Note: the PDK is modified. The flow below ran on IHP SG13G2 with a modified .lib file, in which the cells' delays, pin capacitances and power were randomly rescaled. The results are therefore not those of the original IHP SG13G2. The other PDK files (.lef, .gds, wire RC) are unchanged.

--- src/rtl/vend_pkg.sv ---
// Shared state type, default sizes and saturating-add helper for the vending controller.
// Latency: none; the package holds only types, constants and a combinational function.
// Backpressure: not applicable.
package vend_pkg;

  // Controller phases: waiting for money, holding credit, dispensing, returning money.
  typedef enum logic [1:0] {
    IDLE     = 2'd0,
    CREDIT   = 2'd1,
    DISPENSE = 2'd2,
    CHANGE   = 2'd3
  } state_t;

  localparam int DEF_CREDIT_W = 8;
  localparam int DEF_NUM_SEL  = 4;

  // Widest credit the helper below can handle.
  localparam int SAT_MAX_W = 32;

  // Saturating add at width w (w <= SAT_MAX_W). The low SAT_MAX_W bits hold
  // min(a+b, 2^w-1); the top bit is set when the true sum did not fit in w bits.
  function automatic logic [SAT_MAX_W:0] sat_add(
    input logic [SAT_MAX_W-1:0] a,
    input logic [SAT_MAX_W-1:0] b,
    input int                   w
  );
    logic [SAT_MAX_W:0] one;
    logic [SAT_MAX_W:0] sum;
    logic [SAT_MAX_W:0] lim;
    one = {{SAT_MAX_W{1'b0}}, 1'b1};
    sum = {1'b0, a} + {1'b0, b};
    lim = (one << w) - one;
    if (sum > lim) begin
      return {1'b1, lim[SAT_MAX_W-1:0]};
    end
    return {1'b0, sum[SAT_MAX_W-1:0]};
  endfunction

endpackage

--- src/rtl/vend_credit.sv ---
// Credit register with load, saturating add, subtract and clear, plus the add-overflow flag.
// Latency: credit updates on the clk edge after the command; add_ovf is combinational.
// Backpressure: none; an add that would overflow is simply not applied.
module vend_credit import vend_pkg::*; #(
  parameter int CREDIT_W = DEF_CREDIT_W
) (
  input  logic                clk,
  input  logic                resetn,
  input  logic                clr,
  input  logic                load,
  input  logic [CREDIT_W-1:0] load_value,
  input  logic                sub,
  input  logic [CREDIT_W-1:0] sub_value,
  input  logic                add,
  input  logic [CREDIT_W-1:0] add_value,
  output logic [CREDIT_W-1:0] credit,
  output logic                add_ovf
);

  logic [SAT_MAX_W:0]  sat_res;
  logic [CREDIT_W-1:0] sum_val;
  logic [CREDIT_W:0]   diff;
  logic                unused_bits;

  // Next-value arithmetic, one bit wider than the credit so carry and borrow are visible.
  always_comb begin
    sat_res = sat_add(SAT_MAX_W'(credit), SAT_MAX_W'(add_value), CREDIT_W);
    add_ovf = sat_res[SAT_MAX_W];
    sum_val = sat_res[CREDIT_W-1:0];
    diff    = {1'b0, credit} - {1'b0, sub_value};
  end

  // The borrow never fires (price is checked before a purchase) and the
  // upper saturated bits are always zero at this width.
  assign unused_bits = ^{sat_res[SAT_MAX_W-1:0] >> CREDIT_W, diff[CREDIT_W]};

  // Credit register: clear beats load beats subtract beats add; an overflowing
  // add leaves the credit untouched so the coin can be handed back.
  always_ff @(posedge clk) begin
    if (!resetn) begin
      credit <= '0;
    end else if (clr) begin
      credit <= '0;
    end else if (load) begin
      credit <= load_value;
    end else if (sub) begin
      credit <= diff[CREDIT_W-1:0];
    end else if (add && !add_ovf) begin
      credit <= sum_val;
    end
  end

endmodule

--- src/rtl/vend_ctrl.sv ---
// Vending controller: coin credit, priced selections, change/refund handshake, idle timeout.
// Latency: every output is registered and reacts on the clk edge after its trigger.
// Backpressure: change is held on change_valid until change_ack; coins arriving when they cannot be absorbed get coin_reject.
module vend_ctrl import vend_pkg::*; #(
  parameter int                          CREDIT_W    = DEF_CREDIT_W,
  parameter int                          NUM_SEL     = DEF_NUM_SEL,
  parameter logic [NUM_SEL*CREDIT_W-1:0] PRICES      = {NUM_SEL{8'd100}},
  parameter int                          TIMEOUT_CYC = 1000
) (
  input  logic                       clk,
  input  logic                       resetn,
  input  logic                       coin_valid,
  input  logic [CREDIT_W-1:0]        coin_value,
  input  logic                       cancel,
  input  logic                       sel_valid,
  input  logic [$clog2(NUM_SEL)-1:0] sel_idx,
  input  logic                       received,
  input  logic                       change_ack,
  output logic                       flash,
  output logic [NUM_SEL-1:0]         drink,
  output logic                       deny,
  output logic                       coin_reject,
  output logic                       change_valid,
  output logic [CREDIT_W-1:0]        change_amount,
  output logic [CREDIT_W-1:0]        credit
);

  localparam int SEL_W   = $clog2(NUM_SEL);
  // The timer only needs to count up to TIMEOUT_CYC-1: the edge that would
  // take it to TIMEOUT_CYC is the timeout itself.
  localparam int TIMER_W = $clog2(TIMEOUT_CYC);
  localparam logic [TIMER_W-1:0] TIMER_LAST = TIMER_W'(TIMEOUT_CYC - 1);
  localparam logic [TIMER_W-1:0] TIMER_ONE  = TIMER_W'(1);

  state_t              state;
  logic [TIMER_W-1:0]  timer;

  logic [CREDIT_W-1:0] price;
  logic [NUM_SEL-1:0]  sel_onehot;
  logic                sel_hit;

  logic                in_credit;
  logic                timeout_hit;
  logic                refund_now;
  logic                buy_now;
  logic                deny_now;
  logic                coin_try;
  logic                coin_take;
  logic                cr_load;
  logic                cr_clr;
  logic                add_ovf;

  // Decode the requested selection into its price and one-hot dispense vector;
  // sel_hit stays low for an index with no selection behind it.
  always_comb begin
    price      = '0;
    sel_onehot = '0;
    sel_hit    = 1'b0;
    for (int i = 0; i < NUM_SEL; i++) begin
      if (sel_idx == SEL_W'(i)) begin
        price         = PRICES[i*CREDIT_W +: CREDIT_W];
        sel_onehot[i] = 1'b1;
        sel_hit       = 1'b1;
      end
    end
  end

  // Resolve what happens this cycle: in CREDIT, cancel/timeout wins over a
  // purchase, which wins over a coin. A zero-value coin in CREDIT adds nothing
  // but still counts as accepted activity.
  always_comb begin
    in_credit   = (state == CREDIT);
    timeout_hit = in_credit && (timer == TIMER_LAST);
    refund_now  = in_credit && (cancel || timeout_hit);
    buy_now     = in_credit && !refund_now && sel_valid && sel_hit && (credit >= price);
    deny_now    = in_credit && !refund_now && sel_valid && !buy_now;
    coin_try    = in_credit && !refund_now && !buy_now && coin_valid;
    coin_take   = coin_try && !add_ovf;
    cr_load     = (state == IDLE) && coin_valid && (coin_value != '0);
    cr_clr      = refund_now || ((state == DISPENSE) && received);
  end

  vend_credit #(
    .CREDIT_W (CREDIT_W)
  ) u_credit (
    .clk        (clk),
    .resetn     (resetn),
    .clr        (cr_clr),
    .load       (cr_load),
    .load_value (coin_value),
    .sub        (buy_now),
    .sub_value  (price),
    .add        (coin_try),
    .add_value  (coin_value),
    .credit     (credit),
    .add_ovf    (add_ovf)
  );

  // Controller FSM with the idle timer and every registered output.
  // deny and coin_reject default low each cycle so they only ever pulse.
  always_ff @(posedge clk) begin
    if (!resetn) begin
      state         <= IDLE;
      timer         <= '0;
      flash         <= 1'b1;
      drink         <= '0;
      deny          <= 1'b0;
      coin_reject   <= 1'b0;
      change_valid  <= 1'b0;
      change_amount <= '0;
    end else begin
      deny        <= 1'b0;
      coin_reject <= 1'b0;
      timer       <= '0;
      case (state)
        IDLE: begin
          // Zero-value coins, selections and cancels are ignored here.
          if (cr_load) begin
            state <= CREDIT;
            flash <= 1'b0;
          end
        end
        CREDIT: begin
          deny <= deny_now;
          if (refund_now) begin
            // Full refund; a coin landing in the same cycle is handed back.
            change_amount <= credit;
            change_valid  <= 1'b1;
            coin_reject   <= coin_valid;
            state         <= CHANGE;
          end else if (buy_now) begin
            drink       <= sel_onehot;
            coin_reject <= coin_valid;
            state       <= DISPENSE;
          end else begin
            // Overflowing coins are returned; only an accepted coin restarts
            // the timer (a denied selection does not).
            coin_reject <= coin_try && add_ovf;
            if (!coin_take) begin
              timer <= timer + TIMER_ONE;
            end
          end
        end
        DISPENSE: begin
          coin_reject <= coin_valid;
          if (received) begin
            drink <= '0;
            if (credit != '0) begin
              change_amount <= credit;
              change_valid  <= 1'b1;
              state         <= CHANGE;
            end else begin
              state <= IDLE;
              flash <= 1'b1;
            end
          end
        end
        CHANGE: begin
          // change_amount stays put until the hopper takes it.
          coin_reject <= coin_valid;
          if (change_ack) begin
            change_valid <= 1'b0;
            state        <= IDLE;
            flash        <= 1'b1;
          end
        end
        default: begin
          state <= IDLE;
        end
      endcase
    end
  end

endmodule
--- config.mk ---
export PLATFORM = ihp-sg13g2
export DESIGN_NAME = vend_ctrl
export DESIGN_NICKNAME = d
export VERILOG_FILES = /design/src/rtl/vend_pkg.sv /design/src/rtl/vend_credit.sv /design/src/rtl/vend_ctrl.sv
export SDC_FILE = /design/constraint.sdc
export NUM_CORES = 1
export LEC_CHECK = 0
export BUFFER_PORTS_ARGS = -buffer_cell sg13g2_buf_2
export CAP_MARGIN = 20
export CORE_MARGIN = 20
export CORE_UTILIZATION = 57
export CTS_CLUSTER_SIZE = 4
export DETAILED_ROUTE_END_ITERATION = 12
export LIB_FILES = /design/modified/sg13g2_stdcell_typ_1p20V_25C.lib
export PLACE_DENSITY = 0.77
export SETUP_SLACK_MARGIN = 0.1
export SLEW_MARGIN = 20
export SYNTH_ARGS = -nofsm -noshare
export SYNTH_HDL_FRONTEND = slang
export SYNTH_SLANG_ARGS = --single-unit
--- constraint.sdc ---
create_clock -name clk -period 2.4 [get_ports clk]
set_input_delay 0.24 -clock clk [delete_from_list [all_inputs] [get_ports clk]]
set_output_delay 0.24 -clock clk [all_outputs]
set_load 0.1 [all_outputs]
--- ihp-sg13g2_excerpts/config.mk ---
# Excerpt of ihp-sg13g2/config.mk
# The design's config.mk overrides what is set with ?=.
export DONT_USE_CELLS += \
sg13g2_lgcp_1 \
sg13g2_sighold \
sg13g2_slgcp_1 \
sg13g2_dfrbp_2
export CORE_MARGIN ?= 17.5
export PLACE_DENSITY ?= 0.65
export MIN_ROUTING_LAYER    ?= Metal2
export MAX_ROUTING_LAYER    ?= Metal5
--- ihp-sg13g2_excerpts/tech.lef ---
# Excerpt of ihp-sg13g2/lef/sg13g2_tech.lef
LAYER Metal2
  TYPE ROUTING ;
  DIRECTION VERTICAL ;
  PITCH 0.48 ;
  WIDTH 0.20 ;
END Metal2
LAYER Metal3
  TYPE ROUTING ;
  DIRECTION HORIZONTAL ;
  PITCH 0.42 ;
  WIDTH 0.20 ;
END Metal3
LAYER Metal4
  TYPE ROUTING ;
  DIRECTION VERTICAL ;
  PITCH 0.48 ;
  WIDTH 0.20 ;
END Metal4
LAYER Metal5
  TYPE ROUTING ;
  DIRECTION HORIZONTAL ;
  PITCH 0.42 ;
  WIDTH 0.20 ;
END Metal5
# Excerpt of ihp-sg13g2/lef/sg13g2_stdcell.lef
SITE CoreSite
  CLASS CORE ;
  SIZE 0.48 BY 3.78 ;
END CoreSite
--- ihp-sg13g2_excerpts/setRC.tcl ---
# Excerpt of ihp-sg13g2/setRC.tcl
# Resistance in kohm and capacitance in pF, per um of wire. Final timing uses extracted values instead.
set_layer_rc -layer Metal2 -resistance 2.53519E-03 -capacitance 1.69121E-04
set_layer_rc -layer Metal3 -resistance 1.54329E-03 -capacitance 1.82832E-04
set_layer_rc -layer Metal4 -resistance 6.31424E-04 -capacitance 1.66454E-04
set_layer_rc -layer Metal5 -resistance 6.84051E-04 -capacitance 8.57431E-05
set_wire_rc -signal -resistance 2.07259E-03 -capacitance 1.73072E-04
set_wire_rc -clock -resistance 2.48603E-03 -capacitance 1.44812E-04
--- ihp-sg13g2_excerpts/modified/cells.lib ---
/* modified .lib (not the original values) */
/* Excerpt of the modified library that the flow read. It holds, for a selection of cell families,
   the type with the most instances after synthesis of run 1. Some cells of the worst setup path
   after layout of run 1 are included. Some of that path's arcs have their delay table, with only
   the index points near the path's slews and loads. The other tables are samples, cut to their
   first index points. Other cells, attributes and tables are omitted. */
/* /design/modified/sg13g2_stdcell_typ_1p20V_25C.lib (modified) */
library (sg13g2_stdcell_typ_1p20V_25C) {
  delay_model : table_lookup;
  capacitive_load_unit (1,pf);
  leakage_power_unit : "1pW";
  time_unit : "1ns";
  voltage_unit : "1V";
  input_threshold_pct_fall : 50;
  input_threshold_pct_rise : 50;
  nom_voltage : 1.2;
  output_threshold_pct_fall : 50;
  output_threshold_pct_rise : 50;
  slew_lower_threshold_pct_fall : 20;
  slew_lower_threshold_pct_rise : 20;
  slew_upper_threshold_pct_fall : 80;
  slew_upper_threshold_pct_rise : 80;
  power_lut_template (POWER_7x7ds1) {
    variable_1 : input_transition_time;
    variable_2 : total_output_net_capacitance;
  }
  lu_table_template (TIMING_DELAY_7x7ds1) {
    variable_1 : input_net_transition;
    variable_2 : total_output_net_capacitance;
  }
  power_lut_template (passive_POWER_7x1ds1) {
    variable_1 : input_transition_time;
  }
  cell (sg13g2_a21oi_1) {
    area : 9.072;
    cell_leakage_power : 84.713;
    pin (Y) {
      direction : "output";
      function : "!((A1*A2)+B1)";
      timing () {
        related_pin : "A1";
        timing_sense : negative_unate;
        timing_type : combinational;
        cell_rise (TIMING_DELAY_7x7ds1) {
          index_1 ("0.0186, 0.0966");
          index_2 ("0.001, 0.0234");
          values ( \
            "0.059576, 0.226953", \
            "0.0922627, 0.268176" \
          );
        }
      }
      internal_power () {
        related_pin : "B1";
        rise_power (POWER_7x7ds1) {
          index_1 ("0.0186, 0.0966, 0.174");
          index_2 ("0.001, 0.0234, 0.039");
          values ( \
            "0.00180792, 0.00216864, 0.00213536", \
            "0.00176, 0.00196801, 0.00200673", \
            "0.00188415, 0.00190629, 0.00195426" \
          );
        }
      }
    }
    pin (A1) {
      direction : "input";
      capacitance : 0.00244128;
    }
    pin (A2) {
      direction : "input";
      capacitance : 0.00247009;
    }
    pin (B1) {
      direction : "input";
      capacitance : 0.00233141;
    }
  }
  cell (sg13g2_and3_2) {
    area : 12.7008;
    pin (X) {
      direction : "output";
      function : "(A*B*C)";
      timing () {
        related_pin : "A";
        timing_sense : positive_unate;
        timing_type : combinational;
        cell_rise (TIMING_DELAY_7x7ds1) {
          index_1 ("0.0966, 0.174, 0.3294");
          index_2 ("0.001, 0.0468, 0.078");
          values ( \
            "0.225896, 0.363337, 0.433316", \
            "0.268189, 0.408037, 0.478224", \
            "0.332819, 0.478439, 0.549161" \
          );
        }
      }
    }
    pin (A) {
      direction : "input";
      capacitance : 0.00191585;
    }
    pin (B) {
      direction : "input";
      capacitance : 0.00189297;
    }
    pin (C) {
      direction : "input";
      capacitance : 0.00189588;
    }
  }
  cell (sg13g2_and4_1) {
    area : 14.5152;
    cell_leakage_power : 83.5499;
    pin (X) {
      direction : "output";
      function : "(A*B*C*D)";
    }
    pin (A) {
      direction : "input";
      capacitance : 0.00177733;
    }
    pin (B) {
      direction : "input";
      capacitance : 0.00187184;
    }
    pin (C) {
      direction : "input";
      capacitance : 0.00186839;
    }
    pin (D) {
      direction : "input";
      capacitance : 0.00187436;
    }
  }
  cell (sg13g2_buf_1) {
    area : 7.2576;
    cell_leakage_power : 41.9205;
    pin (X) {
      direction : "output";
      function : "A";
      timing () {
        related_pin : "A";
        timing_sense : positive_unate;
        timing_type : combinational;
        cell_rise (TIMING_DELAY_7x7ds1) {
          index_1 ("0.0186, 0.0966, 0.174");
          index_2 ("0.001, 0.0234, 0.039, 0.0648");
          values ( \
            "0.0661022, 0.153369, 0.211325, 0.306989", \
            "0.110356, 0.198473, 0.256524, 0.352038", \
            "0.138038, 0.227136, 0.285076, 0.380751" \
          );
        }
      }
    }
    pin (A) {
      direction : "input";
      capacitance : 0.00210495;
    }
  }
  cell (sg13g2_dfrbpq_1) {
    area : 48.9888;
    cell_leakage_power : 347.151;
    pin (Q) {
      direction : "output";
      function : "IQ";
      timing () {
        related_pin : "CLK";
        timing_sense : non_unate;
        timing_type : rising_edge;
        cell_rise (TIMING_DELAY_7x7ds1) {
          index_1 ("0.0186, 0.0966, 0.174");
          index_2 ("0.001, 0.0234, 0.039");
          values ( \
            "0.19539, 0.276945, 0.33109", \
            "0.242354, 0.324627, 0.378918", \
            "0.27444, 0.356563, 0.410839" \
          );
        }
      }
    }
    pin (CLK) {
      direction : "input";
      capacitance : 0.00196647;
      internal_power () {
        rise_power (passive_POWER_7x1ds1) {
          index_1 ("0.0186, 0.0966");
          values ( \
            "0.0140294, 0.0135388" \
          );
        }
      }
    }
    pin (D) {
      direction : "input";
      capacitance : 0.00100793;
    }
    pin (RESET_B) {
      direction : "input";
      capacitance : 0.00361153;
    }
    ff (IQ,IQN) {
      clear : "RESET_B'";
      clocked_on : "CLK";
      next_state : "D";
    }
  }
  cell (sg13g2_inv_1) {
    area : 5.4432;
    cell_leakage_power : 35.9118;
    pin (Y) {
      direction : "output";
      function : "!(A)";
      timing () {
        related_pin : "A";
        timing_sense : negative_unate;
        timing_type : combinational;
        cell_rise (TIMING_DELAY_7x7ds1) {
          index_1 ("0.0186, 0.0966");
          index_2 ("0.001, 0.0234, 0.039");
          values ( \
            "0.0320809, 0.132439, 0.199894", \
            "0.0621401, 0.198711, 0.268854" \
          );
        }
      }
    }
    pin (A) {
      direction : "input";
      capacitance : 0.00229396;
    }
  }
  cell (sg13g2_mux2_1) {
    area : 18.144;
    cell_leakage_power : 140.413;
    pin (X) {
      direction : "output";
      function : "(!S*A0)+(S*A1)";
      timing () {
        related_pin : "A0";
        timing_sense : positive_unate;
        timing_type : combinational;
        cell_rise (TIMING_DELAY_7x7ds1) {
          index_1 ("0.0186, 0.0966, 0.174");
          index_2 ("0.001, 0.0234");
          values ( \
            "0.105757, 0.200291", \
            "0.153296, 0.248276", \
            "0.185647, 0.281822" \
          );
        }
      }
    }
    pin (A0) {
      direction : "input";
      capacitance : 0.00230786;
    }
    pin (A1) {
      direction : "input";
      capacitance : 0.00239423;
    }
    pin (S) {
      direction : "input";
      capacitance : 0.00419176;
    }
  }
  cell (sg13g2_nand2_1) {
    area : 7.2576;
    cell_leakage_power : 34.1232;
    pin (Y) {
      direction : "output";
      function : "!(A*B)";
    }
    pin (A) {
      direction : "input";
      capacitance : 0.00303023;
    }
    pin (B) {
      direction : "input";
      capacitance : 0.00312703;
    }
  }
  cell (sg13g2_nand3b_1) {
    area : 12.7008;
    pin (Y) {
      direction : "output";
      function : "!(!A_N*B*C)";
      timing () {
        related_pin : "B";
        timing_sense : negative_unate;
        timing_type : combinational;
        cell_fall (TIMING_DELAY_7x7ds1) {
          index_1 ("0.0966, 0.174");
          index_2 ("0.001, 0.0234");
          values ( \
            "0.102905, 0.286943", \
            "0.12448, 0.326441" \
          );
        }
      }
    }
    pin (A_N) {
      direction : "input";
      capacitance : 0.00233369;
    }
    pin (B) {
      direction : "input";
      capacitance : 0.00312174;
    }
    pin (C) {
      direction : "input";
      capacitance : 0.00313933;
    }
  }
  cell (sg13g2_nor2_1) {
    area : 7.2576;
    cell_leakage_power : 56.388;
    pin (Y) {
      direction : "output";
      function : "!(A+B)";
      internal_power () {
        related_pin : "B";
        rise_power (POWER_7x7ds1) {
          index_1 ("0.0186, 0.0966, 0.174");
          index_2 ("0.001, 0.0234");
          values ( \
            "0.00221144, 0.00262507", \
            "0.00212886, 0.0023743", \
            "0.00228141, 0.00235241" \
          );
        }
      }
    }
    pin (A) {
      direction : "input";
      capacitance : 0.00294946;
    }
    pin (B) {
      direction : "input";
      capacitance : 0.00283149;
    }
  }
  cell (sg13g2_nor3_1) {
    area : 9.072;
    pin (Y) {
      direction : "output";
      function : "!(A+B+C)";
      timing () {
        related_pin : "B";
        timing_sense : negative_unate;
        timing_type : combinational;
        cell_fall (TIMING_DELAY_7x7ds1) {
          index_1 ("0.0966, 0.174");
          index_2 ("0.001, 0.0234");
          values ( \
            "0.0588621, 0.13082", \
            "0.0756692, 0.168227" \
          );
        }
      }
    }
    pin (A) {
      direction : "input";
      capacitance : 0.00292065;
    }
    pin (B) {
      direction : "input";
      capacitance : 0.00293159;
    }
    pin (C) {
      direction : "input";
      capacitance : 0.0028118;
    }
  }
  cell (sg13g2_o21ai_1) {
    area : 9.072;
    cell_leakage_power : 94.98;
    pin (Y) {
      direction : "output";
      function : "!((A1+A2)*B1)";
      timing () {
        related_pin : "A1";
        timing_sense : negative_unate;
        timing_type : combinational;
        cell_rise (TIMING_DELAY_7x7ds1) {
          index_1 ("0.0186, 0.0966");
          index_2 ("0.001, 0.0234, 0.039");
          values ( \
            "0.0848887, 0.284006, 0.42035", \
            "0.121092, 0.325161, 0.461863" \
          );
        }
      }
    }
    pin (A1) {
      direction : "input";
      capacitance : 0.0032704;
    }
    pin (A2) {
      direction : "input";
      capacitance : 0.00324038;
    }
    pin (B1) {
      direction : "input";
      capacitance : 0.00311334;
    }
  }
  cell (sg13g2_or3_1) {
    area : 12.7008;
    cell_leakage_power : 49.9884;
    pin (X) {
      direction : "output";
      function : "(A+B+C)";
      timing () {
        related_pin : "A";
        timing_sense : positive_unate;
        timing_type : combinational;
        cell_rise (TIMING_DELAY_7x7ds1) {
          index_1 ("0.0186, 0.0966, 0.174");
          index_2 ("0.001, 0.0234, 0.039");
          values ( \
            "0.101999, 0.208871, 0.277933", \
            "0.166598, 0.274094, 0.343092", \
            "0.210518, 0.319738, 0.388677" \
          );
        }
      }
    }
    pin (A) {
      direction : "input";
      capacitance : 0.00243858;
    }
    pin (B) {
      direction : "input";
      capacitance : 0.00237597;
    }
    pin (C) {
      direction : "input";
      capacitance : 0.0022589;
    }
  }
  cell (sg13g2_tiehi) {
    area : 7.2576;
    cell_leakage_power : 34.259;
    pin (L_HI) {
      direction : "output";
      function : "1";
    }
  }
  cell (sg13g2_xnor2_1) {
    area : 14.5152;
    cell_leakage_power : 128.546;
    pin (Y) {
      direction : "output";
      function : "!(A^B)";
      timing () {
        related_pin : "A";
        timing_sense : non_unate;
        timing_type : combinational;
        cell_rise (TIMING_DELAY_7x7ds1) {
          index_1 ("0.0186, 0.0966, 0.174");
          index_2 ("0.001, 0.0234");
          values ( \
            "0.0658193, 0.225562", \
            "0.0991447, 0.264485", \
            "0.119847, 0.298104" \
          );
        }
      }
    }
    pin (A) {
      direction : "input";
      capacitance : 0.00382282;
    }
    pin (B) {
      direction : "input";
      capacitance : 0.00346005;
    }
  }
}
The following results are with the modified .lib, not the original.
# --- Word level (Yosys, flattened, before mapping) ---
# Index checks and enable logic that the tools add are counted.
op_classes:
  add_sub_neg: 3
  n_lt_le_gt_ge: 2
  eq_ne: 16
  mux: 45
  bitwise_logic: 2
  reduce_logical: 36
op_table:
  columns: ["op", "n"]
  rows:
  - ["$mux 8", 9]
  - ["$mux 33", 2]
  - ["$gt 33x8->1 const B", 1]
  - ["$mux 1", 18]
  - ["$pmux 8 s2", 1]
  - ["$reduce_bool 8->1", 2]
  - ["$logic_and 1x1->1", 14]
  - ["$mux 2", 6]
  - ["$mux 4", 3]
  - ["$reduce_and 4->1", 3]
  - ["$add 10x1->10 const B", 1]
  - ["$eq 10x10->1 const B", 1]
  - ["$ne 2x2->1 const B", 5]
  - ["$reduce_and 5->1", 2]
  - ["$add 8x8->9", 1]
  - ["$reduce_bool 3->1", 3]
  - ["$eq 2x2->1 const B", 4]
  - ["$ge 8x8->1", 1]
  - ["$pmux 2 s4", 1]
  - ["$pmux 4 s2", 1]
  - ["$sub 8x8->8", 1]
  - ["$mux 7", 1]
  - ["$ne 2x1->1 const B", 3]
  - ["$pmux 1 s3", 2]
  - ["11 further kinds", 18]
word_totals:
  register_bits: 36
  out_inout_bits: 24
  word_cells: 113

# --- Depth between registers and ports, before layout ---
# Gate-level depths: netlist of run 1.
depth:
  ltp_word: 16
  depth_mapped: 11
  mapped_depth_nobuf: 9

# --- Hierarchy ---
# Synthesis of run 1 repeated with hierarchy kept, for this count alone.
hier_totals:
  hier_cells: 348
  area_unflattened_um2: 4822.4
modules_own_cells:
  columns: ["mod", "n_inst", "cells_per_inst", "area_per_inst_um2"]
  rows:
  - ["vend_ctrl", 1, 160, 2661.7]
  - ["vend_credit", 1, 188, 2160.7]

# --- Worst setup path after synthesis of run 1 ---
# Ideal clock, no wire load.
synth_path:
  kind: "flip-flop to flip-flop"
  startpoint: "register u_credit.credit[2]"
  endpoint: "register u_credit.credit[6]"
  setup_ps: 165
  arrival_ps: 2282
  required_time_ps: 2235
  slack_ps: -46
  path_stages_with_launch: 11
  n_path_buf: 1
  synth_period_minus_slack_ps: 2446
  path_cell_list: "dfrbpq_1 buf_4 o21ai_1 o21ai_1 a21oi_2 nor3_1 a221oi_1 or3_1 a21o_1 a221oi_1 a21oi_1"
synth_via:
  elab_chain_len: 7
  word_cells_on_any_way: 16
  classes_between: "add/sub (2); order compare (2); mux (5); reduce/logical (7)"
synth_rtl:
  columns: ["element", "line", "text"]
  rows:
  - ["start, declared", "vend_credit.sv:16", "output logic [CREDIT_W-1:0] credit,"]
  - ["start signal, assigned", "vend_credit.sv:45", "credit <= load_value;"]
  - ["start signal, assigned", "vend_credit.sv:47", "credit <= diff[CREDIT_W-1:0];"]
  - ["start signal, assigned", "vend_credit.sv:49", "credit <= sum_val;"]
  - ["$add 8x8->9 / $ge 8x8->1 (equally long branches)", "vend_pkg.sv:31, vend_ctrl.sv:75", null]
  - ["$gt 33x8->1 / $logic_and 1x1->1 (equally long branches)", "vend_pkg.sv:33, vend_ctrl.sv:75", null]
  - ["$mux 1 / $logic_not 1->1 (equally long branches)", "vend_pkg.sv:33, vend_ctrl.sv:77", null]
  - ["$mux 33 / $logic_and 1x1->1 (equally long branches)", "vend_pkg.sv:36, vend_ctrl.sv:77", null]
  - ["$mux 8, or another cell as far along", "vend_credit.sv:48", "end else if (add && !add_ovf) begin"]
  - ["$mux 8 / $logic_and 1x1->1 (equally long branches)", "vend_credit.sv:46, vend_credit.sv:48", null]
  - ["$mux 8 / $reduce_bool 3->1 (equally long branches)", null, null]
# Several ways; a longest one is shown, not always the timed one. The select of a mux whose other input is x is not followed.
# A chain may end at the register's enable or synchronous reset.

# --- Worst setup path in the final report of run 1 ---
layout_path:
  startpoint: "register timer[0]"
  endpoint: "register u_credit.credit[5]"
layout_via:
  elab_chain_len: 14
  word_cells_on_any_way: 18
  classes_between: "eq/ne (1); mux (2); reduce/logical (15)"
layout_rtl:
  columns: ["element", "line", "text"]
  rows:
  - ["start, declared", "vend_ctrl.sv:36", "logic [TIMER_W-1:0] timer;"]
  - ["start signal, assigned", "vend_ctrl.sv:140", "timer <= timer + TIMER_ONE;"]
  - ["$eq 10x10->1 *", "vend_ctrl.sv:73", "timeout_hit = in_credit && (timer == TIMER_LAST);"]
  - ["$logic_and 1x1->1 *", "vend_ctrl.sv:73", null]
  - ["$logic_or 1x1->1 *", "vend_ctrl.sv:74", "refund_now = in_credit && (cancel || timeout_hit);"]
  - ["$logic_and 1x1->1 *", "vend_ctrl.sv:74", null]
  - ["$logic_not 1->1", "vend_ctrl.sv:75, vend_ctrl.sv:77", null]
  - ["$logic_and 1x1->1", "vend_ctrl.sv:75, vend_ctrl.sv:77", null]
  - ["$logic_and 1x1->1 (3 in a row)", "vend_ctrl.sv:75", "buy_now = in_credit && !refund_now && sel_valid && sel_hit && (credit >= price);"]
  - ["$logic_not 1->1", "vend_ctrl.sv:77", "coin_try = in_credit && !refund_now && !buy_now && coin_valid;"]
  - ["$logic_and 1x1->1 (2 in a row)", "vend_ctrl.sv:77", null]
  - ["$logic_and 1x1->1", "vend_credit.sv:48", null]
  - ["$reduce_bool 3->1 (no line)", null, null]
# Mark *: on every way between the ends. The rest lies on a longest branch, timed or not.

# --- Use of the excerpt's cells after synthesis of run 1 ---
synth_cells_by_type:
  columns: ["cell_type", "n", "area_um2"]
  rows:
  - ["dfrbpq_1", 36, 1763.6]
  - ["nor2_1", 36, 261.3]
  - ["nand2_1", 33, 239.5]
  - ["a21oi_1", 32, 290.3]
  - ["o21ai_1", 26, 235.9]
  - ["inv_1", 16, 87.1]
  - ["buf_1", 12, 87.1]
  - ["nor3_1", 11, 99.8]
  - ["xnor2_1", 8, 116.1]
  - ["and4_1", 5, 72.6]
  - ["or3_1", 3, 38.1]
  - ["nand3b_1", 2, 25.4]
  - ["mux2_1", 1, 18.1]
  - ["and3_2", 1, 12.7]
  - ["tiehi", 1, 7.3]
  - ["other types (17)", 77, 834.4]
  - ["all cells", 300, 4189.3]

# --- Cell delays on the worst setup path of the routed design of run 1 ---
# With extracted wires. A load is pins plus wire; the timer also models wire resistance, so a delay can differ from the table's value at that load.
layout_launch:
  kind: "flip-flop to flip-flop"
  launch_clock_arrival_ns: 0.3056
layout_arcs:
  columns: ["cell_type", "arc", "edge_in_out", "input_wire_delay_ns", "in_slew_ns", "load_pF", "arc_delay_ns", "out_arrival_ns"]
  rows:
  - ["dfrbpq_1", "CLK->Q", "rise->rise", 0.0000, 0.0536, 0.0181, 0.2787, 0.5842]
  - ["and3_2", "A->X", "rise->rise", 0.0002, 0.1013, 0.0062, 0.2441, 0.8286]
  - ["and4_1", "D->X", "rise->rise", 0.0001, 0.0628, 0.0066, 0.2716, 1.1002]
  - ["a21oi_2", "A1->Y", "rise->fall", 0.0001, 0.0788, 0.0279, 0.1538, 1.2541]
  - ["nand4_1", "A->Y", "fall->rise", 0.0005, 0.1396, 0.0152, 0.1509, 1.4055]
  - ["buf_1", "A->X", "rise->rise", 0.0001, 0.1209, 0.0348, 0.2496, 1.6551]
  - ["and3_1", "B->X", "rise->rise", 0.0003, 0.1961, 0.0147, 0.3160, 1.9714]
  - ["nand3b_1", "B->Y", "rise->fall", 0.0002, 0.1197, 0.0042, 0.1361, 2.1076]
  - ["a21oi_1", "A1->Y", "fall->rise", 0.0000, 0.0894, 0.0042, 0.1146, 2.2222]
  - ["nor3_1", "B->Y", "rise->fall", 0.0000, 0.1102, 0.0013, 0.0628, 2.2851]
layout_capture:
  arrival_ns: 2.2851
  required_time_ns: 2.5561
  slack_ns: 0.2711

The following results are with the modified .lib, not the original.
==> impl_metrics.ini, run 1 <==
[route]
drt-total-wl_um = 8320
drc = 0
num_vias = 2269
viasPerCell = 5.64
dr_wl_metal3_um = 3870
drt-pass1-iter-count = 4
drtIter0Drc = 142
wl_per_cell_um = 20.7
wl_metal2_um = 4210
ant_nets = 0
wl_metal4_um = 242

[worst_setup_path]
crit_path_max_fanout = 8
cp_data_arrival_time_ps = 2290
crit_buf_inv = 1
endpoint_kind = register
max_stage_delay_ps = 320
crit_path_start_kind = register
crit_chain = and3_2, and4_1, a21oi_2, nand4_1, buf_1, and3_1, nand3b_1, a21oi_1, nor3_1
worstPathRequired_ps = 2560
slowest_stage = and3_1
critical_path_class = register to register
crit_family = simple AND/OR/NAND/NOR gates

[run]
cap_violations = 0

[pwr]
switchingPower_uw = 769
power_frac_comb_pct = 35.5
switching_share_pct = 31.8
internal_power_mw = 1.65
p_seq_share_pct = 51.1
p_leak_nw = 77.0
power_density_nw_per_um2 = 477
p_clk_share_pct = 13.4
ir_drop_v = 0.00478

[sta]
relSlewSlack_pct = 83.8
min_period_ps = 2130
setup-tns-final_ps = 0
finalHoldViolCount = 0
fanout_violations = 0
setup_viol = 0
fmax_ghz = 0.470
grt_setup_unrepaired = no
report.final.slew_viol_count = 0
period_share_pct = 88.7
tightest_slew_ps = 406
finalClockSkew_ps = 8.49

[global_routing]
grt_pass1_vias = 2271
antenna_found_initial = 0
grt.overflow.total = 0
grt_pass1_wl_um = 13300
grt_max_degree = 9
grt_util_all_layers_pct = 7.43

[synth]
syn_avg_cell_area_um2 = 14.0
syn_area_um2 = 4190
synth_warnings = 1
synth_largest_area_cell = dfrbpq_1
synth_top_area_share_pct = 42.1
synth.area.top_cells = dfrbpq_1 (42%), a21oi_1 (6.9%), nor2_1 (6.2%)
synthCells = 300
synth-seq-cells = 36
ys_seq_area_share_pct = 42.1
yosysUniqueCellTypes = 32

[cells_and_area]
final_cell_area_um2 = 5070
drive_gt1_share_pct = 14.9
area_growth_pct = 21.0
final_util_pct = 74.7
instances_no_fill = 402
num_antenna_cells = 0
nets = 414

[die]
num_io_pins = 41
coreArea_um2 = 6780
die-area_um2 = 15800
initial_core_util_pct = 61.8
die_width_um = 126
dieHeight_um = 126
rows = 21
taps = 0

[run_status]
outcome = finished, final reports clean

[placement]
postPlaceCellArea_um2 = 4850
portBuffers = 40
gp_congestion = 0.507
placed_cells_incl_taps = 381
place_hpwl_um = 6540

[clocking]
clk_latency_ps = 310
cts.root.buffer_cell = buf_4
cts_buffer_depth = 2
htreeDepth = 3
cts.clk_slew.worst_paths_ps = 50
cts_hold_buf = 0
cts_made_buffers = 9
tritoncts = done
cts_sinks = 36

[worst_hold_path]
hold_class = input port to register
## power groups by stage
stage	Combinational, mW	Sequential [mW]	Clock, mW
2_1_floorplan	0.424	1.46	0
3_3_place_gp	0.834	1.25	0
3_5_place_dp	0.834	1.25	0
4_1_cts	0.841	1.23	0.333
5_1_grt	0.929	1.24	0.355
6_report	0.858	1.23	0.324
## per-stage QoR
stage | total power, mW | hold slack (ps) | worst slack [ps]
floorplan | 1.88 | 320 | 111
global placement | 2.08 | 351 | 189
detailed placement | 2.08 | 363 | 171
CTS | 2.41 | 167 | 144
global route | 2.53 | 174 | 108
finish | 2.42 | 182 | 271
## path summary, 6_finish.rpt
| check | slack, ps | start | cells past startpoint | endpoint |
|---|---|---|---|---|
| min reg2reg | 380 | change_amount[6] | 2 | change_amount[6] |
| max | 270 | timer[0] | 9 | u_credit.credit[5] |
| min | 180 | sel_valid | 3 | deny |
| max reg2reg | 270 | timer[0] | 9 | u_credit.credit[5] |
## synth_stat cells
cell type  instances
a21o_1             3
a21oi_1           32
a21oi_2            2
a221oi_1           5
a22oi_1            5
and2_1             4
and3_1             3
and3_2             1
and4_1             5
buf_1             12
buf_2              2
buf_4              1
dfrbpq_1          36
inv_1             16
mux2_1             1
nand2_1           33
nand2b_1          13
nand3_1           14
nand3b_1           2
nand4_1            4
nor2_1            36
nor2b_1            6
nor3_1            11
nor4_1             5
nor4_2             1
o21ai_1           26
or2_1              3
or3_1              3
or4_1              1
tiehi              1
xnor2_1            8
xor2_1             5
## state kept, by name (all words and copies together) (netlist names), 2 cells and up
| name | flops |
|---|---|
| state | 2 |
| change_amount | 8 |
| drink | 4 |
| u_credit.credit | 8 |
| timer | 10 |
## placed cells by master (no fill, tap or decap), drive strengths merged, types with 13 or more instances in the layout
cell / count
a21oi: 34
buf: 82
dfrbpq: 36
inv: 16
nand2: 33
nand2b: 13
nand3: 14
nor2: 36
o21ai: 26
tiehi: 36
## worst reg2reg max path: cells and delay by family, from the launching register on
family / cells / stage delay (ps)
compound gates: 2 / 260
flops: 1 / 280
simple gates: 6 / 1180
buf+inv: 1 / 250
## repair_timing
item,4_1_cts,5_1_grt
endpoints found under the setup margin,0,16
setup buffers,0,5
gates resized for setup,0,2
## metal layers
metal / vias to the layer above / global-route usage [%] / share of wire, %
Metal1: 1227 / - / -
Metal2: 987 / 17.6 / 51
Metal3: 55 / 12.5 / 46
Metal4: 0 / 0.269 / 2.9
Metal5: - / 0 / 0
## cell families (layout without fill, tap and decap cells)
kind of cell	Yosys count	after routing	synth area share, %
AO/OA/AOI/OAI	73	73	17.2
XOR/XNOR	13	13	4.50
flip-flops	36	36	42.1
multiplexers	1	1	0.433
AND/OR/NAND/NOR	145	145	30.7
other	1	36	0.173
buffers and inverters	31	98	4.94
## area by class of cell
type	instances	area, µm²
clock buffer	16	181
fill	327	1710
inverter	16	87.1
multi-input combinational	232	2210
sequential	36	1770
tie	36	261
timing repair buffer	66	559
No activity file was read; power rests on OpenSTA's default activity.
==> run 2, diff against run 1 <==
--- a/config.mk
+++ b/config.mk
@@ -16,3 +16,3 @@
 export SETUP_SLACK_MARGIN = 0.1
-export SLEW_MARGIN = 20
+export SLEW_MARGIN = 15
 export SYNTH_ARGS = -nofsm -noshare
--- a/constraint.sdc
+++ b/constraint.sdc
@@ -3,2 +3,2 @@
 set_output_delay 0.24 -clock clk [all_outputs]
-set_load 0.1 [all_outputs]
+set_load 0.02 [all_outputs]
The following results are with the modified .lib, not the original.
==> impl_metrics.ini, run 2 (synthesized netlist as in run 1, its figures left out) <==
[global_routing]
grt_util_all_layers_pct = 7.30
antenna_found_initial = 0
use_metal2_pct = 17.9
grt_max_degree = 9
grt_pass1_wl_um = 13200
grt-busiest-layer = Metal2
grt.overflow.total = 0
grt_pass1_vias = 2253
metal4_usage_pct = 0.119
metal3_usage_pct = 11.9

[sta]
grt_setup_unrepaired = yes
report.final.slew_viol_count = 0
period_share_pct = 92.9
setup-tns-final_ps = 0
setup_viol = 0
finalClockSkew_ps = 16.5
fin_ws_ps = 171
tightest_slew_ps = 402
finalHoldViolCount = 0
fmax_ghz = 0.449
relSlewSlack_pct = 84.0
min_period_ps = 2230
fanout_violations = 0

[placement]
place_hpwl_um = 6640
gp_congestion = 0.505
portBuffers = 40
pre_cts_slack_ps = 108
postPlaceCellArea_um2 = 4870

[pwr]
ir_drop_v = 0.00483
power_frac_comb_pct = 30.6
internal_power_mw = 1.63
p_seq_share_pct = 55.5
power_density_nw_per_um2 = 438
p_leak_nw = 72.7
switching_share_pct = 26.4
switchingPower_uw = 585
p_clk_share_pct = 13.9

[worst_hold_path]
hold_class = input port to register

[clocking]
cts_buffer_depth = 2
tritoncts = done
htreeDepth = 3
cts.root.buffer_cell = buf_4
cts_made_buffers = 9
cts.clk_slew.worst_paths_ps = 60
cts_sinks = 36
cts_hold_buf = 0
clk_latency_ps = 310

[cells_and_area]
reg.largest.list = timer x10, change_amount x8, u_credit.credit x8
drive_gt1_share_pct = 14.5
num_antenna_cells = 0
layout_commonest_cell = buf_2
nets = 416
area_growth_pct = 20.7
final_cell_mix = buf_2 (43), nor2_1 (36), tiehi (36)
largest_reg_flops = 10
final_cell_area_um2 = 5060
regArea_um2 = 1770
regMostFlops = timer
fillCellCount = 355
multi_input_area_um2 = 2210

[route]
drc = 0
num_vias = 2359
drt-total-wl_um = 8500
wl_per_cell_um = 21.2
drt-pass1-iter-count = 4
viasPerCell = 5.88
ant_nets = 0
drtIter0Drc = 160

[die]
die-area_um2 = 15800
initial_core_util_pct = 61.8
coreArea_um2 = 6780
die_width_um = 126
num_io_pins = 41
taps = 0
dieHeight_um = 126
rows = 21

[worst_setup_path]
endpoint_kind = register
critical_path_class = register to register
crit_path_max_fanout = 7
crit_path_start_kind = register
cp_data_arrival_time_ps = 2360
worstPathRequired_ps = 2530

[run]
cap_violations = 0

[run_status]
outcome = finished, final reports clean
## run 2: layout make-up
| class | instances | area share [%] |
|---|---|---|
| repair buffers | 68 | 11.3 |
| tie cells | 36 | 5.16 |
| multi-input cells | 232 | 43.8 |
| inverters | 16 | 1.72 |
| clock buffers | 13 | 3.16 |
| flip-flops and latches | 36 | 34.9 |
## run 2: metrics by stage
step                cells  util (%)  power (mW)  hold WS [ps]
detailed placement    385      71.8        1.89           340
floorplan             335         -        1.68           320
finish                401      74.6        2.21           172
CTS                   398      74.2        2.19           163
global route          401      74.6        2.32           167
global placement      385      71.8        1.88           334
## run 2: path summary, 6_finish.rpt
path                            slack [ps]      start                 end  depth (start not counted)
worst max-delay path                   170   timer[0]  u_credit.credit[7]                          9
worst min-delay path                   170  sel_valid                deny                          3
worst max register to register         170   timer[0]  u_credit.credit[7]                          9
worst min register to register         360   timer[0]            timer[0]                          1
## run 2: power groups by stage
stage / Combinational, mW / Clock, mW / Sequential, mW
global placement: 0.644 / 0 / 1.24
global route: 0.748 / 0.335 / 1.24
floorplan: 0.421 / 0 / 1.26
detailed placement: 0.650 / 0 / 1.24
finish: 0.679 / 0.307 / 1.23
CTS: 0.654 / 0.311 / 1.23
## run 2: per-layer routing
layer   wire length [µm]  vias to the layer above  part of all wire (%)
Metal5                 0                        -                     0
Metal4               475                        0                   5.6
Metal3              3900                       89                    46
Metal2              4120                     1037                    49
Metal1                 -                     1233                     -
## run 2: worst max-delay path, cell delays in order (launching register included)
cell	delay (ps)
dfrbpq_1	260
and3_2	270
and4_1	280
a21oi_2	160
nand4_1	160
nand3_1	250
o21ai_1	260
buf_2	200
nand2_1	90
o21ai_1	140
## run 2: repair_timing
item / 4_1_cts / 5_1_grt
setup buffers: 0 / 3
gates resized for setup: 0 / 4
setup endpoints to repair: 0 / 8
==> run 3, diff against run 2 <==
CTS_CLUSTER_DIAMETER = 150   (was default)
REMOVE_ABC_BUFFERS = 1   (was default)
clock period = 2.1 ns   (was 2.4 ns; I/O delays follow)
The following results are with the modified .lib, not the original.
==> impl_metrics.ini, run 3 (synthesized netlist as in run 1, its figures left out) <==
[worst_setup_path]
cp_data_arrival_time_ps = 2270
slowest_stage = dfrbpq_2
endpoint_kind = register
max_stage_delay_ps = 280
critical_path_class = register to register
worstPathRequired_ps = 2250
crit_path_max_fanout = 6
crit_path_start_kind = register
crit_chain = o21ai_1, buf_1, o21ai_1, a21oi_2, nor3_2, buf_1, a221oi_1, buf_2, or3_1, a21o_1, a221oi_1, a21oi_1

[cells_and_area]
layout_commonest_cell = buf_1
nets = 467
regMostFlops = timer
final_cell_area_um2 = 5650
final_cell_mix = buf_1 (62), buf_2 (58), tiehi (36)
final_util_pct = 83.3
drive_gt1_share_pct = 24.1
largest_reg_flops = 10
area_growth_pct = 34.8
reg.largest.list = timer x10, change_amount x8, u_credit.credit x8
num_antenna_cells = 0

[route]
wl_per_cell_um = 20.8
drtIter0Drc = 177
drt-pass1-iter-count = 4
num_vias = 2624
drc = 0
ant_nets = 0
viasPerCell = 5.81
drt-total-wl_um = 9410

[pwr]
p_leak_nw = 58.8
ir_drop_v = 0.00465
power_density_nw_per_um2 = 482

[sta]
fmax_ghz = 0.472
min_period_ps = 2120
fin_ws_ps = -20.6
setup_viol = 3
finalClockSkew_ps = 17.8
fanout_violations = 0
grt_setup_unrepaired = yes
tightest_slew_ps = 366
finalHoldViolCount = 0
relSlewSlack_pct = 85.4
report.final.slew_viol_count = 0
period_share_pct = 101

[placement]
place_hpwl_um = 6700
pre_cts_slack_ps = -30.5
postPlaceCellArea_um2 = 5000
portBuffers = 40
gp_congestion = 0.499

[clocking]
cts.root.buffer_cell = buf_4
tritoncts = done
cts.clk_slew.worst_paths_ps = 60
htreeDepth = 3
clk_latency_ps = 310
cts_sinks = 36
cts_made_buffers = 9
cts_buffer_depth = 2
cts_hold_buf = 0

[global_routing]
antenna_found_initial = 0
grt_max_degree = 9
grt_util_all_layers_pct = 8.01
grt_pass1_wl_um = 14600
grt.overflow.total = 0
grt_pass1_vias = 2562

[die]
die_width_um = 126
taps = 0
die-area_um2 = 15800
dieHeight_um = 126
num_io_pins = 41
coreArea_um2 = 6780
initial_core_util_pct = 61.8
rows = 21

[run_status]
violations = negative setup slack
outcome = finished with violations

[worst_hold_path]
hold_class = input port to register

[run]
cap_violations = 0
==> run 3: cell types whose count changed in the layout (fill, tap and decap cells not counted), sizes merged <==
cell / delta
buf: +51
==> run 3: worst paths after layout <==
kind	from	end	slack (ps)	cells past startpoint
setup / recovery	u_credit.credit[2]	u_credit.credit[6]	-20	12
hold / removal	sel_idx[1]	drink[0]	170	4
setup reg to reg	u_credit.credit[2]	u_credit.credit[6]	-20	12
hold reg to reg	timer[0]	timer[0]	340	1
==> run 3: layout make-up <==
| class | instances | area, µm² |
|---|---|---|
| tie cells | 36 | 261 |
| inverters | 16 | 88.9 |
| repair buffers | 119 | 1010 |
| clock buffers | 13 | 160 |
| multi-input cells | 232 | 2360 |
| fillers | 285 | 1130 |
| flip-flops and latches | 36 | 1770 |
==> run 3: what timing repair did <==
item | in CTS | in global routing
pin swaps | 11 | 38
endpoints found under the setup margin | 23 | 31
setup buffers | 28 | 10
resized for setup | 8 | 46
==> run 3: worst max-delay path: cells and delay by family, from the launching register on <==
family	cells	cell delay (ps)
buffers and inverters	3	440
flip-flops	1	280
AO/OA/AOI/OAI	7	930
AND/OR/NAND/NOR	2	320
==> run 3: power by group <==
part	switching, mW	internal, mW
Sequential	0.0637	1.34
Combinational	0.534	0.431
Clock	0.145	0.209
==> run 3: metrics by stage <==
stage / total power, mW / TNS (ps) / hold WS [ps] / cells
3_5_place_dp: 2.19 / -83.1 / 354 / 403
6_report: 2.72 / -27.7 / 170 / 452
4_1_cts: 2.60 / 0 / 151 / 444
3_3_place_gp: 2.18 / -100 / 350 / 403
5_1_grt: 2.85 / -1470 / 155 / 452
2_1_floorplan: 1.89 / -2580 / 320 / 320
==> run 3: layer usage <==
layer | GRT usage (%) | up-vias | wire length (µm)
Metal5 | 0 | - | 0
Metal2 | 20.0 | 1160 | 4610
Metal3 | 12.3 | 127 | 4060
Metal1 | - | 1337 | -
Metal4 | 0.776 | 0 | 745
